## src/rtl/vga_timing_pipe_if.sv

```systemverilog
// Bundle between the VGA timing/output stage and its renderer and display consumers.
// The master side is the timing generator; the slave side is the renderer/sink.
interface vga_timing_pipe_if #(
  parameter int CW = 11,
  parameter int RW = 3,
  parameter int GW = 3,
  parameter int BW = 2
);
  logic          pixel_en;
  logic [CW-1:0] x;
  logic [CW-1:0] y;
  logic          vidon;
  logic          frame_start;
  logic          line_start;
  logic [RW-1:0] r_in;
  logic [GW-1:0] g_in;
  logic [BW-1:0] b_in;
  logic          hsync;
  logic          vsync;
  logic [RW-1:0] red;
  logic [GW-1:0] green;
  logic [BW-1:0] blue;

  modport master (
    input  pixel_en, r_in, g_in, b_in,
    output x, y, vidon, frame_start, line_start, hsync, vsync, red, green, blue
  );

  modport slave (
    output pixel_en, r_in, g_in, b_in,
    input  x, y, vidon, frame_start, line_start, hsync, vsync, red, green, blue
  );
endinterface

```

## src/rtl/vga_timing_pipe.sv

```systemverilog
// VGA timing generator and registered output stage on the system clock, qualified by pixel_en.
// Sync and blanking flags are delayed to meet the renderer's colour so all outputs share one pixel.
module vga_timing_pipe #(
  parameter int H_ACTIVE  = 800,
  parameter int H_FP      = 40,
  parameter int H_SYNC    = 128,
  parameter int H_BP      = 88,
  parameter int V_ACTIVE  = 600,
  parameter int V_FP      = 1,
  parameter int V_SYNC    = 4,
  parameter int V_BP      = 23,
  parameter bit HSYNC_POL = 1'b1,
  parameter bit VSYNC_POL = 1'b1,
  parameter int PIX_LAT   = 2,
  parameter int CW        = 11,
  parameter int RW        = 3,
  parameter int GW        = 3,
  parameter int BW        = 2
) (
  input  logic              clk,
  input  logic              rst_n,
  vga_timing_pipe_if.master bus
);

  localparam int H_TOT        = H_ACTIVE + H_FP + H_SYNC + H_BP;
  localparam int V_TOT        = V_ACTIVE + V_FP + V_SYNC + V_BP;
  localparam int H_SYNC_START = H_ACTIVE + H_FP;
  localparam int H_SYNC_END   = H_ACTIVE + H_FP + H_SYNC;
  localparam int V_SYNC_START = V_ACTIVE + V_FP;
  localparam int V_SYNC_END   = V_ACTIVE + V_FP + V_SYNC;

  localparam logic [CW-1:0] H_LAST = CW'(H_TOT - 1);
  localparam logic [CW-1:0] V_LAST = CW'(V_TOT - 1);

  localparam int FLAG_ACT = 2;
  localparam int FLAG_HS  = 1;
  localparam int FLAG_VS  = 0;

  if ((H_TOT - 1) >= (1 << CW) || (V_TOT - 1) >= (1 << CW)) begin : g_cw_check
    $error("vga_timing_pipe: H_TOT-1 or V_TOT-1 does not fit in CW bits");
  end

  if (PIX_LAT < 0) begin : g_lat_check
    $error("vga_timing_pipe: PIX_LAT must be non-negative");
  end

  // ---------------------------------------------------------------- counters
  logic [CW-1:0] hc_q, hc_d;
  logic [CW-1:0] vc_q, vc_d;

  always_comb begin
    hc_d = hc_q;
    vc_d = vc_q;
    if (bus.pixel_en) begin
      if (hc_q == H_LAST) begin
        hc_d = '0;
        vc_d = (vc_q == V_LAST) ? '0 : vc_q + 1'b1;
      end else begin
        hc_d = hc_q + 1'b1;
      end
    end
  end

  always_ff @(posedge clk or negedge rst_n) begin
    if (!rst_n) begin
      hc_q <= '0;
      vc_q <= '0;
    end else begin
      hc_q <= hc_d;
      vc_q <= vc_d;
    end
  end

  // ------------------------------------------------------- per-pixel flags
  logic       act;
  logic       hs;
  logic       vs;
  logic [2:0] cur_flags;

  always_comb begin
    act = (int'(hc_q) < H_ACTIVE) && (int'(vc_q) < V_ACTIVE);
    hs  = (int'(hc_q) >= H_SYNC_START) && (int'(hc_q) < H_SYNC_END);
    vs  = (int'(vc_q) >= V_SYNC_START) && (int'(vc_q) < V_SYNC_END);
    cur_flags           = '0;
    cur_flags[FLAG_ACT] = act;
    cur_flags[FLAG_HS]  = hs;
    cur_flags[FLAG_VS]  = vs;
  end

  assign bus.x           = hc_q;
  assign bus.y           = vc_q;
  assign bus.vidon       = act;
  assign bus.line_start  = bus.pixel_en && (hc_q == '0);
  assign bus.frame_start = bus.pixel_en && (hc_q == '0) && (vc_q == '0);

  // ------------------------------------------------------------ delay line
  // Flags travel alongside the renderer's latency so they meet its colour for the same pixel.
  logic [2:0] dly_flags;

  if (PIX_LAT == 0) begin : g_no_dly
    assign dly_flags = cur_flags;
  end else begin : g_dly
    logic [2:0] dly_q [PIX_LAT];
    logic [2:0] dly_d [PIX_LAT];

    always_comb begin
      for (int i = 0; i < PIX_LAT; i++) begin
        dly_d[i] = dly_q[i];
      end
      if (bus.pixel_en) begin
        dly_d[0] = cur_flags;
        for (int i = 1; i < PIX_LAT; i++) begin
          dly_d[i] = dly_q[i-1];
        end
      end
    end

    always_ff @(posedge clk or negedge rst_n) begin
      if (!rst_n) begin
        for (int i = 0; i < PIX_LAT; i++) begin
          dly_q[i] <= '0;
        end
      end else begin
        for (int i = 0; i < PIX_LAT; i++) begin
          dly_q[i] <= dly_d[i];
        end
      end
    end

    assign dly_flags = dly_q[PIX_LAT-1];
  end

  // ---------------------------------------------------------- output stage
  logic          hsync_q, hsync_d;
  logic          vsync_q, vsync_d;
  logic [RW-1:0] red_q,   red_d;
  logic [GW-1:0] green_q, green_d;
  logic [BW-1:0] blue_q,  blue_d;

  // Blanking is applied here so renderer colour outside the active area never reaches the pins.
  always_comb begin
    hsync_d = hsync_q;
    vsync_d = vsync_q;
    red_d   = red_q;
    green_d = green_q;
    blue_d  = blue_q;
    if (bus.pixel_en) begin
      hsync_d = dly_flags[FLAG_HS] ? HSYNC_POL : ~HSYNC_POL;
      vsync_d = dly_flags[FLAG_VS] ? VSYNC_POL : ~VSYNC_POL;
      red_d   = dly_flags[FLAG_ACT] ? bus.r_in : '0;
      green_d = dly_flags[FLAG_ACT] ? bus.g_in : '0;
      blue_d  = dly_flags[FLAG_ACT] ? bus.b_in : '0;
    end
  end

  always_ff @(posedge clk or negedge rst_n) begin
    if (!rst_n) begin
      hsync_q <= ~HSYNC_POL;
      vsync_q <= ~VSYNC_POL;
      red_q   <= '0;
      green_q <= '0;
      blue_q  <= '0;
    end else begin
      hsync_q <= hsync_d;
      vsync_q <= vsync_d;
      red_q   <= red_d;
      green_q <= green_d;
      blue_q  <= blue_d;
    end
  end

  assign bus.hsync = hsync_q;
  assign bus.vsync = vsync_q;
  assign bus.red   = red_q;
  assign bus.green = green_q;
  assign bus.blue  = blue_q;

endmodule

```

## src/flat_wrapper.sv

```systemverilog
// flat-port wrapper written by rule: the top's interface ports become plain ports
module vga_timing_pipe_flat 
#(
  parameter int H_ACTIVE  = 800,
  parameter int H_FP      = 40,
  parameter int H_SYNC    = 128,
  parameter int H_BP      = 88,
  parameter int V_ACTIVE  = 600,
  parameter int V_FP      = 1,
  parameter int V_SYNC    = 4,
  parameter int V_BP      = 23,
  parameter bit HSYNC_POL = 1'b1,
  parameter bit VSYNC_POL = 1'b1,
  parameter int PIX_LAT   = 2,
  parameter int CW        = 11,
  parameter int RW        = 3,
  parameter int GW        = 3,
  parameter int BW        = 2
)
  (clk, rst_n, bus_pixel_en, bus_r_in, bus_g_in, bus_b_in, bus_x, bus_y, bus_vidon, bus_frame_start, bus_line_start, bus_hsync, bus_vsync, bus_red, bus_green, bus_blue);
  vga_timing_pipe_if #(.CW(CW), .RW(RW), .GW(GW), .BW(BW)) bus_i ();
  input  logic clk;
  input  logic rst_n;
  input wire logic [$bits(bus_i.pixel_en)-1:0] bus_pixel_en;
  input wire logic [$bits(bus_i.r_in)-1:0] bus_r_in;
  input wire logic [$bits(bus_i.g_in)-1:0] bus_g_in;
  input wire logic [$bits(bus_i.b_in)-1:0] bus_b_in;
  output wire logic [$bits(bus_i.x)-1:0] bus_x;
  output wire logic [$bits(bus_i.y)-1:0] bus_y;
  output wire logic [$bits(bus_i.vidon)-1:0] bus_vidon;
  output wire logic [$bits(bus_i.frame_start)-1:0] bus_frame_start;
  output wire logic [$bits(bus_i.line_start)-1:0] bus_line_start;
  output wire logic [$bits(bus_i.hsync)-1:0] bus_hsync;
  output wire logic [$bits(bus_i.vsync)-1:0] bus_vsync;
  output wire logic [$bits(bus_i.red)-1:0] bus_red;
  output wire logic [$bits(bus_i.green)-1:0] bus_green;
  output wire logic [$bits(bus_i.blue)-1:0] bus_blue;
  assign bus_i.pixel_en = bus_pixel_en;
  assign bus_i.r_in = bus_r_in;
  assign bus_i.g_in = bus_g_in;
  assign bus_i.b_in = bus_b_in;
  assign bus_x = bus_i.x;
  assign bus_y = bus_i.y;
  assign bus_vidon = bus_i.vidon;
  assign bus_frame_start = bus_i.frame_start;
  assign bus_line_start = bus_i.line_start;
  assign bus_hsync = bus_i.hsync;
  assign bus_vsync = bus_i.vsync;
  assign bus_red = bus_i.red;
  assign bus_green = bus_i.green;
  assign bus_blue = bus_i.blue;
  vga_timing_pipe #(.H_ACTIVE(H_ACTIVE), .H_FP(H_FP), .H_SYNC(H_SYNC), .H_BP(H_BP), .V_ACTIVE(V_ACTIVE), .V_FP(V_FP), .V_SYNC(V_SYNC), .V_BP(V_BP), .HSYNC_POL(HSYNC_POL), .VSYNC_POL(VSYNC_POL), .PIX_LAT(PIX_LAT), .CW(CW), .RW(RW), .GW(GW), .BW(BW)) u_core (.clk(clk), .rst_n(rst_n), .bus(bus_i));
endmodule
```

## config.mk

```make
export PLATFORM = asap7
export DESIGN_NAME = vga_timing_pipe_flat
export DESIGN_NICKNAME = d
export VERILOG_FILES = /design/src/rtl/vga_timing_pipe_if.sv /design/src/rtl/vga_timing_pipe.sv /design/src/flat_wrapper.sv
export SDC_FILE = /design/constraint.sdc
export NUM_CORES = 1
export LEC_CHECK = 0
export BUFFER_PORTS_ARGS = -buffer_cell BUFx2_ASAP7_75t_R
export CELL_PAD_IN_SITES_DETAIL_PLACEMENT = 1
export CELL_PAD_IN_SITES_GLOBAL_PLACEMENT = 2
export CORE_AREA = 1.5 1.5 10.3 10.5
export CORNER = WC
export DETAILED_ROUTE_END_ITERATION = 6
export DIE_AREA = 0 0 11.8 12
export GPL_ROUTABILITY_DRIVEN = 0
export MAX_ROUTING_LAYER = M5
export PLACE_DENSITY_LB_ADDON = 0.1
export SLEW_MARGIN = 0
export SYNTH_ARGS = -nofsm -noshare
export SYNTH_HDL_FRONTEND = slang
export SYNTH_SLANG_ARGS = --single-unit
export TNS_END_PERCENT = 1
```

## constraint.sdc

```tcl
# times in ps, capacitances in fF
create_clock -name clk -period 1130 [get_ports clk]
set_input_delay 339 -clock clk [delete_from_list [all_inputs] [get_ports clk]]
set_output_delay 339 -clock clk [all_outputs]
set_load 2 [all_outputs]
```

==> results of run 1 <==
[state kept, by name, indices dropped and copies added, names as in the netlist]
name and count:
u_core.bus.blue 2, u_core.bus.green 3, u_core.bus.hsync 1, u_core.bus.red 3, u_core.bus.vsync 1, u_core.bus.x 11, u_core.bus.y 11, u_core.dly_flags 3
u_core.g_dly.dly_q 3
[area by class of cell]
type / count / share of cell area
tap: 64 / 0.0518
tie: 38 / 0.0462
multi-input combinational: 111 / 0.344
inverter: 34 / 0.0429
timing repair buffer: 46 / 0.0932
sequential: 38 / 0.400
clock buffer: 7 / 0.0215
[metal layers]
layer,share of wire,vias to the layer above
M7,0,-
M6,0,0
M5,0.058,0
M4,0.060,34
M3,0.46,84
M2,0.42,1137
M1,-,767
[cells in the mapped netlist (all sizes together) (3+ instances only)]
cell and count:
OR5 6, OAI21 3, BUF 13, NOR2 4
XNOR2 14, INV 34, AND4 5, OR4 7
OR2 10, AOI21 3, OR3 10, AND3 7
AND2 6, OA21 5, DFFASRHQN 38, NAND2 4
AO22 3, AO21 7, OA211 8, NOR3 6
[cell families after synthesis]
family          count (synthesis)
compound gates                 30
xor+xnor                       14
other cells                     1
buf+inv                        47
flops                          38
simple gates                   67
[report_power, final]
part / internal [mW] / switching [mW] / leakage (nW)
clock: 0.00936 / 0.0104 / 13.2
sequential: 0.0318 / 0.00632 / 87.1
combinational: 0.0154 / 0.0141 / 212
total: 0.0566 / 0.0308 / 313
[how the worst max path moves through the flow]
stage | start | endpoint | slack, ps | cells past startpoint
after detailed placement | bus_pixel_en | bus_frame_start | 156 | 5
after floorplan | bus_pixel_en | bus_frame_start | 271 | 3
final | bus_pixel_en | bus_frame_start | 156 | 5
after global placement | bus_pixel_en | bus_frame_start | 157 | 5
after global routing | bus_pixel_en | bus_frame_start | 147 | 5
after CTS | bus_pixel_en | bus_frame_start | 155 | 5
==> out/qor.csv, run 1 <==
stage,metric,value,unit
power,Pwr per Cell Area,2440,nW/µm²
critical_path,most frequent CP cell,BUFx2,
finish,fillers,533,
critical_path,R2R setup slack,618,ps
sta,crit share post-route,0.862,
clocking,clock slew at reported path FFs,54,ps
synth,Yosys cell types,33,
detailed_routing,drc violations,0,
critical_path,critical path class,input pin to output pin,
clocking,hold buffer count at CTS,0,
global_route,largest net degree at the start of global routing,39,
synth,Simple-Gate Fraction of Synth Area,0.229,
finish,ANT cells,0,
synth,Synth Flop Type,DFFASRHQNx1,
global_route,M3 GRT Util,0.0979,
synth,synth top area cells,"DFFASRHQNx1 48%, XNOR2x2 7.0%, INVx1 4.5%",
detailed_routing,DRT antenna net count,0,
critical_path,Max stage delay on crit path,71,ps
clocking,worst skew pair latency,80,ps
sta,setup TNS,0,ps
finish,FF/Latch Area,14.4,µm²
synth,post-synth top area cell,DFFASRHQNx1,
critical_path,Critical Path RT,791,ps
detailed_routing,1st-pass router iterations,2,
finish,final core utilization,0.476,
sta,fmax,1030,MHz
finish,most frequent cells in the layout,"51 x BUFx2, 38 x DFFASRHQNx1, 38 x TIEHIx1, 31 x INVx1, 13 x XNOR2x2",
die,# rows,32,
detailed_routing,Via density,5.98,
critical_path,WP buf/inv,2,
clocking,Post-CTS Resized,0,
finish,"Area growth, synth to finish",20.6,%
clocking,Max clock buf depth,2,
global_route,M2 Resource Use GR,0.118,
global_route,total gr overflow,0,
flow_run,max cap viols,0,
detailed_routing,WL/cell,1.78,µm
synth,async set-reset flop share out of synthesis,1.00,
die,die area,142,µm²
finish,fraction of layout cells with a size suffix above 1,0.372,
sta,Final WS setup,156,ps
critical_path,crit-path max FO,22,
power,leakage power,313,nW
power,Max VDD drop,0.000590,V
critical_path,r2r worst-path depth,4,
clocking,CTS tree,done,
global_route,vias in the first global route,1883,
placed_design,IO buf count,45,
die,die height,12,µm
finish,"most common cell after layout, fill and taps aside",BUFx2,
die,CORE AREA,75.6,µm²
synth,synthesized cell area,29.9,µm²
sta,Final Skew,7.89,ps
sta,RSZ-0062 raised after global routing,false,
clocking,root buffer cell,BUFx2,
finish,design area,36.0,µm²
critical_path,CP max stage cell,BUFx2,
synth,sequential share of the synthesized area,0.482,
clocking,Post-CTS Setup Bufs,0,
global_route,M4 Use GR,0.0165,
placed_design,pre-CTS WS,156,ps
synth,Synth top area share,0.482,
sta,Slew HR,0.188,
critical_path,crit end category,output pin,
worst_hold_path,Worst Hold Class,register to register,
sta,Final Hold Viols,0,
critical_path,family with the most delay on the worst path,simple AND/OR/NAND/NOR gates,
die,I/O Pins,46,
critical_path,cells along the critical path,BUFx2 -> AND4x2 -> AND4x1 -> AND5x1 -> BUFx2,
detailed_routing,M4 wire len,36,µm
worst_hold_path,hold_sp,u_core.g_dly.dly_q[4]$_DFFE_PN0P_,
sta,Tmin final,974,ps
worst_hold_path,Worst Hold Path EP,u_core.g_dly.dly_q[4]$_DFFE_PN0P_,
clocking,CTS Sinks,38,
finish,multi-input logic area,12.4,µm²
detailed_routing,M3 Routed Length,278,µm
critical_path,capturing point of the worst reg2reg path,u_core.bus.y[9]$_DFFE_PN0P_,
worst_hold_path,Hold Crit Depth,1,
detailed_routing,vias,2022,
sta,actual slew at the worst max-slew pin,260,ps
detailed_routing,DRT iter0 DRCs,50,
die,die width,11.8,µm
finish,final std cells w/o fill,338,
critical_path,Worst EP arrival,635,ps
power,total power,87.7,µW
clocking,H-tree lvl count,2,
detailed_routing,final wirelength,600,µm
finish,nets,285,
global_route,total track usage,0.0672,
synth,synth warn,1,
placed_design,Placed Cells,331,
sta,Setup Viol. Count Final,0,
synth,largest family of logic cells by synthesized area,simple AND/OR/NAND/NOR gates,
synth,Post-Syn Instances,197,
critical_path,worst r2r src,u_core.bus.x[0]$_DFFE_PN0P_,
sta,Hold WS,80.1,ps
synth,register bit count reported by yosys,38,
die,initial core utilization,0.395,
global_route,global-route wire length before repair,939,µm
placed_design,Post-DP HPWL,448,µm
synth,post-synthesis compound-gate area fraction,0.110,
global_route,Top Usage Layer GRT,M2,
placed_design,Area after DPL,35.2,µm²
sta,Final Max Slew Viols,0,
clocking,CTS Buf Count,5,
outcome,status,completed,
synth,syn avg cell area,0.152,µm²
synth,adder-cell share of the synthesized area,0,
critical_path,Critical Path Source Type,input pin,
detailed_routing,wl on M2,250,µm
synth,XOR/XNOR share of the synthesized area,0.0757,
Power figures use the tool's default switching activity.
==> run 2: changes to the inputs <==
Settings changed: PLACE_DENSITY set to 0.91, PLACE_DENSITY_LB_ADDON 0.1 to not set.
==> run 2 against run 1 <==
Sequential power hardly changed; power is 0.49% lower; non-clock buffer count is 2 higher; clock power is 3% lower; worst hold slack worse by 0.45 ps; largest power group unchanged.
==> out/qor.csv, run 2 (same netlist as run 1, synthesis figures left out) <==
stage,metric,value,unit
detailed_routing,Via density,5.96,
critical_path,CP max stage cell,AND5x1,
global_route,vias in the first global route,1927,
sta,crit share post-route,0.801,
detailed_routing,uppermost layer routed,M5,
critical_path,crit end category,output pin,
power,Net Switching,30.3,µW
global_route,global-route wire length before repair,935,µm
critical_path,crit path capture,bus_frame_start,
global_route,largest net degree at the start of global routing,32,
detailed_routing,DRT antenna net count,0,
detailed_routing,WL/cell,1.70,µm
critical_path,cells along the critical path,BUFx2 -> AND4x2 -> AND4x1 -> AND5x1 -> BUFx2,
power,Combinational Power Share,0.344,
critical_path,crit-path max FO,2,
power,Max VDD drop,0.000634,V
clocking,Post-CTS Resized,0,
global_route,total track usage,0.0654,
die,die width,11.8,µm
die,I/O Pins,46,
sta,actual slew at the worst max-slew pin,247,ps
finish,fillers,506,
critical_path,most frequent CP cell,BUFx2,
clocking,H-tree lvl count,2,
power,total power,87.3,µW
clocking,CTS Sinks,38,
global_route,total gr overflow,0,
detailed_routing,final wirelength,579,µm
detailed_routing,DRT iter0 DRCs,53,
clocking,Post-CTS Setup Bufs,0,
placed_design,Post-DP HPWL,447,µm
sta,fmax,1100,MHz
worst_hold_path,hold_sp,u_core.g_dly.dly_q[3]$_DFFE_PN0P_,
critical_path,Worst EP arrival,566,ps
critical_path,capturing point of the worst reg2reg path,u_core.bus.y[10]$_DFFE_PN0P_,
critical_path,Critical Path RT,791,ps
clocking,CTS tree,done,
worst_hold_path,Worst Hold Class,register to register,
outcome,status,completed,
die,# rows,32,
clocking,hold buffer count at CTS,0,
die,initial core utilization,0.395,
sta,RSZ-0062 raised after global routing,false,
die,CORE AREA,75.6,µm²
flow_run,max cap viols,0,
die,die height,12,µm
sta,Slew HR,0.228,
detailed_routing,1st-pass router iterations,2,
finish,"most common cell after layout, fill and taps aside",BUFx2,
clocking,worst skew pair latency,78,ps
clocking,clock slew at reported path FFs,49,ps
detailed_routing,drc violations,0,
critical_path,worst r2r src,u_core.bus.x[0]$_DFFE_PN0P_,
sta,Final Hold Viols,0,
power,clock power share,0.220,
detailed_routing,M3 Routed Length,277,µm
placed_design,IO buf count,45,
sta,Final Skew,8.49,ps
finish,most frequent cells in the layout,"54 x BUFx2, 38 x DFFASRHQNx1, 38 x TIEHIx1, 31 x INVx1, 13 x XNOR2x2",
finish,fraction of layout cells with a size suffix above 1,0.379,
finish,"Area growth, synth to finish",21.2,%
detailed_routing,vias,2033,
power,Pwr per Cell Area,2410,nW/µm²
power,Reg power frac,0.437,
clocking,Max clock buf depth,2,
critical_path,R2R setup slack,619,ps
critical_path,r2r worst-path depth,4,
critical_path,Max stage delay on crit path,66,ps
finish,multi-input logic area,12.4,µm²
finish,FF/Latch Area,14.4,µm²
detailed_routing,M4 wire len,28,µm
finish,ANT cells,0,
power,cell-internal power,56.7,µW
power,sw frac,0.347,
sta,setup TNS,0,ps
sta,Tmin final,905,ps
die,die area,142,µm²
critical_path,Critical Path Source Type,input pin,
power,leakage power,314,nW
critical_path,critical path class,input pin to output pin,
finish,nets,287,
sta,Setup Viol. Count Final,0,
clocking,root buffer cell,BUFx2,
sta,Final Max Slew Viols,0,
detailed_routing,wl on M2,240,µm
clocking,CTS Buf Count,5,
critical_path,Crit. Startpoint,bus_pixel_en,
[run 2: changes by cell type in the layout (fill, tap and decap cells not counted), sizes merged]
| cell | change |
|---|---|
| BUF | +3 |
[run 2: critical path: cells and delay by family]
family / cells / cell delay, ps
buf+inv: 2 / 58
simple gates: 3 / 168
[run 2: area by class of cell]
type | instances | area share
Tap cell | 64 | 0.0516
Clock buffer | 8 | 0.0226
Multi-Input combinational cell | 111 | 0.342
Sequential cell | 38 | 0.398
Inverter | 34 | 0.0427
Timing Repair Buffer | 48 | 0.0967
Tie cell | 38 | 0.0459
[run 2: layer usage]
metal / GRT usage / up-vias
M7: - / -
M6: - / 0
M5: 0.0206 / 0
M4: 0.0157 / 35
M3: 0.0962 / 74
M2: 0.114 / 1152
M1: - / 772
[run 2: stage by stage]
stage / std cells / util / cell area [µm²] / hold WS [ps] / worst slack (ps)
floorplan: 234 / - / 31.5 / 78.0 / 271
global placement: 333 / 0.468 / 35.4 / 80.7 / 223
detailed placement: 333 / 0.468 / 35.4 / 81.6 / 224
CTS: 341 / 0.479 / 36.2 / 80.5 / 223
global route: 341 / 0.479 / 36.2 / 82.8 / 219
finish: 341 / 0.479 / 36.2 / 79.6 / 225
[run 2: worst min path at each step]
| stage | end | slack (ps) | cells after the start |
|---|---|---|---|
| after floorplan | u_core.g_dly.dly_q[3]$_DFFE_PN0P_ | 78 | 1 |
| after global placement | u_core.g_dly.dly_q[3]$_DFFE_PN0P_ | 81 | 1 |
| after detailed placement | u_core.g_dly.dly_q[3]$_DFFE_PN0P_ | 82 | 1 |
| after CTS | u_core.g_dly.dly_q[3]$_DFFE_PN0P_ | 80 | 1 |
| after global routing | u_core.g_dly.dly_q[4]$_DFFE_PN0P_ | 83 | 1 |
| final | u_core.g_dly.dly_q[3]$_DFFE_PN0P_ | 80 | 1 |
[run 2: power by group through the flow]
stage | sequential (mW) | clock (mW) | combinational, mW
2_1_floorplan | 0.0378 | 0 | 0.0230
3_3_place_gp | 0.0389 | 0 | 0.0300
3_5_place_dp | 0.0389 | 0 | 0.0303
4_1_cts | 0.0382 | 0.0195 | 0.0304
5_1_grt | 0.0387 | 0.0202 | 0.0317
6_report | 0.0381 | 0.0192 | 0.0300
==> run 3: changes to the inputs <==
Settings changed: ABC_AREA set to 1, CORE_AREA 1.5 1.5 10.3 10.5 to 1.5 1.5 11.1 11.3, DIE_AREA 0 0 11.8 12 to 0 0 12.6 12.8, PLACE_DENSITY 0.91 to 0.87.
Clock period 1130 ps to 860 ps, I/O delays scaled along.
==> run 3 against run 2 <==
Routed wire length increased by 9.0%; clock-buffer cell count fell by 1; power rose by 35%; die area grew 14%; critical endpoint unchanged; largest power group unchanged.
==> out/qor.csv, run 3 <==
stage,metric,value,unit
synth,async set-reset flop share out of synthesis,1.00,
sta,fmax,1410,MHz
die,initial core utilization,0.369,
clocking,CTS tree,done,
placed_design,Post-DP HPWL,504,µm
die,die height,12.8,µm
die,# rows,35,
critical_path,WP buf/inv,2,
sta,Final Hold Viols,0,
clocking,clock slew at reported path FFs,52,ps
clocking,Post-CTS Setup Bufs,0,
synth,most frequent cell after synthesis,DFFASRHQNx1,
finish,fraction of layout cells with a size suffix above 1,0.347,
clocking,worst skew pair latency,80,ps
die,die width,12.6,µm
critical_path,CP Depth,5,
global_route,global-route wire length before repair,1.08,mm
synth,Post-Syn Instances,234,
critical_path,critical path class,input pin to output pin,
placed_design,Area after DPL,39.9,µm²
finish,most frequent cells in the layout,"53 x BUFx2, 38 x DFFASRHQNx1, 38 x TIEHIx1, 28 x INVx1, 25 x NOR2x1",
critical_path,Worst EP arrival,449,ps
critical_path,Critical Path RT,602,ps
finish,ANT cells,0,
detailed_routing,DRT antenna net count,0,
clocking,hold buffer count at CTS,0,
synth,synthesized cell area,33.4,µm²
placed_design,IO buf count,45,
synth,Synth Flop Type,DFFASRHQNx1,
clocking,Post-CTS Resized,0,
global_route,total track usage,0.0657,
clocking,Max clock buf depth,2,
critical_path,Max stage delay on crit path,52,ps
synth,Synth top cells by count,"38 x DFFASRHQNx1, 28 x INVx1, 25 x NOR2x1",
sta,Tmin final,707,ps
global_route,total gr overflow,0,
global_route,largest net degree at the start of global routing,39,
sta,RSZ-0062 raised after global routing,false,
sta,Final Skew,8.83,ps
critical_path,crit end category,output pin,
finish,nets,330,
die,die area,161,µm²
outcome,status,completed,
sta,actual slew at the worst max-slew pin,255,ps
clocking,CTS Sinks,38,
finish,design area,40.5,µm²
synth,Yosys cell types,34,
critical_path,Critical Path Source Type,input pin,
worst_hold_path,Hold Crit Depth,1,
critical_path,crit-path max FO,2,
global_route,vias in the first global route,2212,
sta,Final Max Slew Viols,0,
finish,"most common cell after layout, fill and taps aside",BUFx2,
critical_path,family with the most delay on the worst path,simple AND/OR/NAND/NOR gates,
synth,sequential share of the synthesized area,0.432,
detailed_routing,vias,2157,
power,leakage power,360,nW
detailed_routing,drc violations,0,
flow_run,max cap viols,0,
worst_hold_path,Worst Hold Class,register to register,
power,total power,118,µW
clocking,CTS Buf Count,5,
power,Pwr per Cell Area,2910,nW/µm²
die,I/O Pins,46,
finish,"Area growth, synth to finish",21.3,%
clocking,H-tree lvl count,2,
detailed_routing,1st-pass router iterations,3,
die,CORE AREA,90.3,µm²
critical_path,cells along the critical path,BUFx2 -> AND3x1 -> AND4x2 -> AND4x1 -> BUFx2,
synth,syn avg cell area,0.143,µm²
synth,post-synth top area cell,DFFASRHQNx1,
synth,register bit count reported by yosys,38,
synth,synth warn,1,
critical_path,r2r worst-path depth,7,
synth,Synth top area share,0.432,
sta,Setup Viol. Count Final,0,
detailed_routing,WL/cell,1.62,µm
sta,setup TNS,0,ps
detailed_routing,DRT iter0 DRCs,23,
detailed_routing,Via density,5.53,
finish,final core utilization,0.448,
power,Max VDD drop,0.00128,V
sta,crit share post-route,0.822,
critical_path,most frequent CP cell,BUFx2,
synth,synth top area cells,"DFFASRHQNx1 43%, NOR2x1 6.6%, XOR2x2 5.8%",
clocking,root buffer cell,BUFx2,
detailed_routing,final wirelength,631,µm
critical_path,R2R setup slack,436,ps
critical_path,CP max stage cell,AND4x2,
sta,Slew HR,0.203,
## run 3: cell types whose count changed after synthesis, sizes merged, moves of 8 or more
cell   delta
NAND2    +19
OR3       -8
AND3      +9
XOR2     +13
AND2     +10
XNOR2    -13
OR2      -10
NOR2     +27
OA211     -8
BUF       -8
## run 3: logic make-up after synthesis
group,Yosys count,synth area share
compound gates,40,0.135
buf+inv,43,0.0708
xor+xnor,14,0.0677
flops,38,0.432
other cells,1,0.00131
simple gates,98,0.294
## run 3: stage by stage
stage | worst slack [ps] | hold WS [ps] | std cells
after global placement | 147 | 86.6 | 382
after floorplan | 198 | 84.0 | 271
after detailed placement | 148 | 89.7 | 382
after CTS | 148 | 88.4 | 390
after global routing | 144 | 91.9 | 390
final | 153 | 87.9 | 390
## run 3: path summary, 6_finish.rpt
path | end | startpoint
max in group asynchronous | u_core.bus.green[0]$_DFFE_PN0P_ | rst_n
max reg2reg | u_core.bus.y[5]$_DFFE_PN0P_ | u_core.bus.x[8]$_DFFE_PN0P_
max | bus_frame_start | bus_pixel_en
min | u_core.dly_flags[2]$_DFFE_PN0P_ | u_core.dly_flags[2]$_DFFE_PN0P_
min reg2reg | u_core.dly_flags[2]$_DFFE_PN0P_ | u_core.dly_flags[2]$_DFFE_PN0P_
min in group asynchronous | u_core.bus.x[2]$_DFFE_PN0P_ | rst_n
## run 3: metal layers
| layer | track usage | routed length [µm] | vias up |
|---|---|---|---|
| M6 | - | 0 | 0 |
| M2 | 0.114 | 273 | 1199 |
| M4 | 0.0119 | 26 | 27 |
| M5 | 0.0187 | 25 | 0 |
| M7 | - | 0 | - |
| M1 | - | - | 867 |
| M3 | 0.101 | 306 | 64 |
## run 3: cell type report
class / count / area [µm²]
Sequential cell: 38 / 14.4
Tap cell: 70 / 2.04
Clock buffer: 7 / 0.510
Multi-Input combinational cell: 152 / 16.6
Timing Repair Buffer: 46 / 3.35
Fill cell: 616 / 49.8
Clock inverter: 1 / 0.0729
Tie cell: 38 / 1.66
Inverter: 38 / 1.87
## run 3: where the power goes
group          internal [mW]  switching (mW)
clock                0.00681          0.0133
combinational         0.0212          0.0235
sequential            0.0425         0.00973
total                 0.0706          0.0466
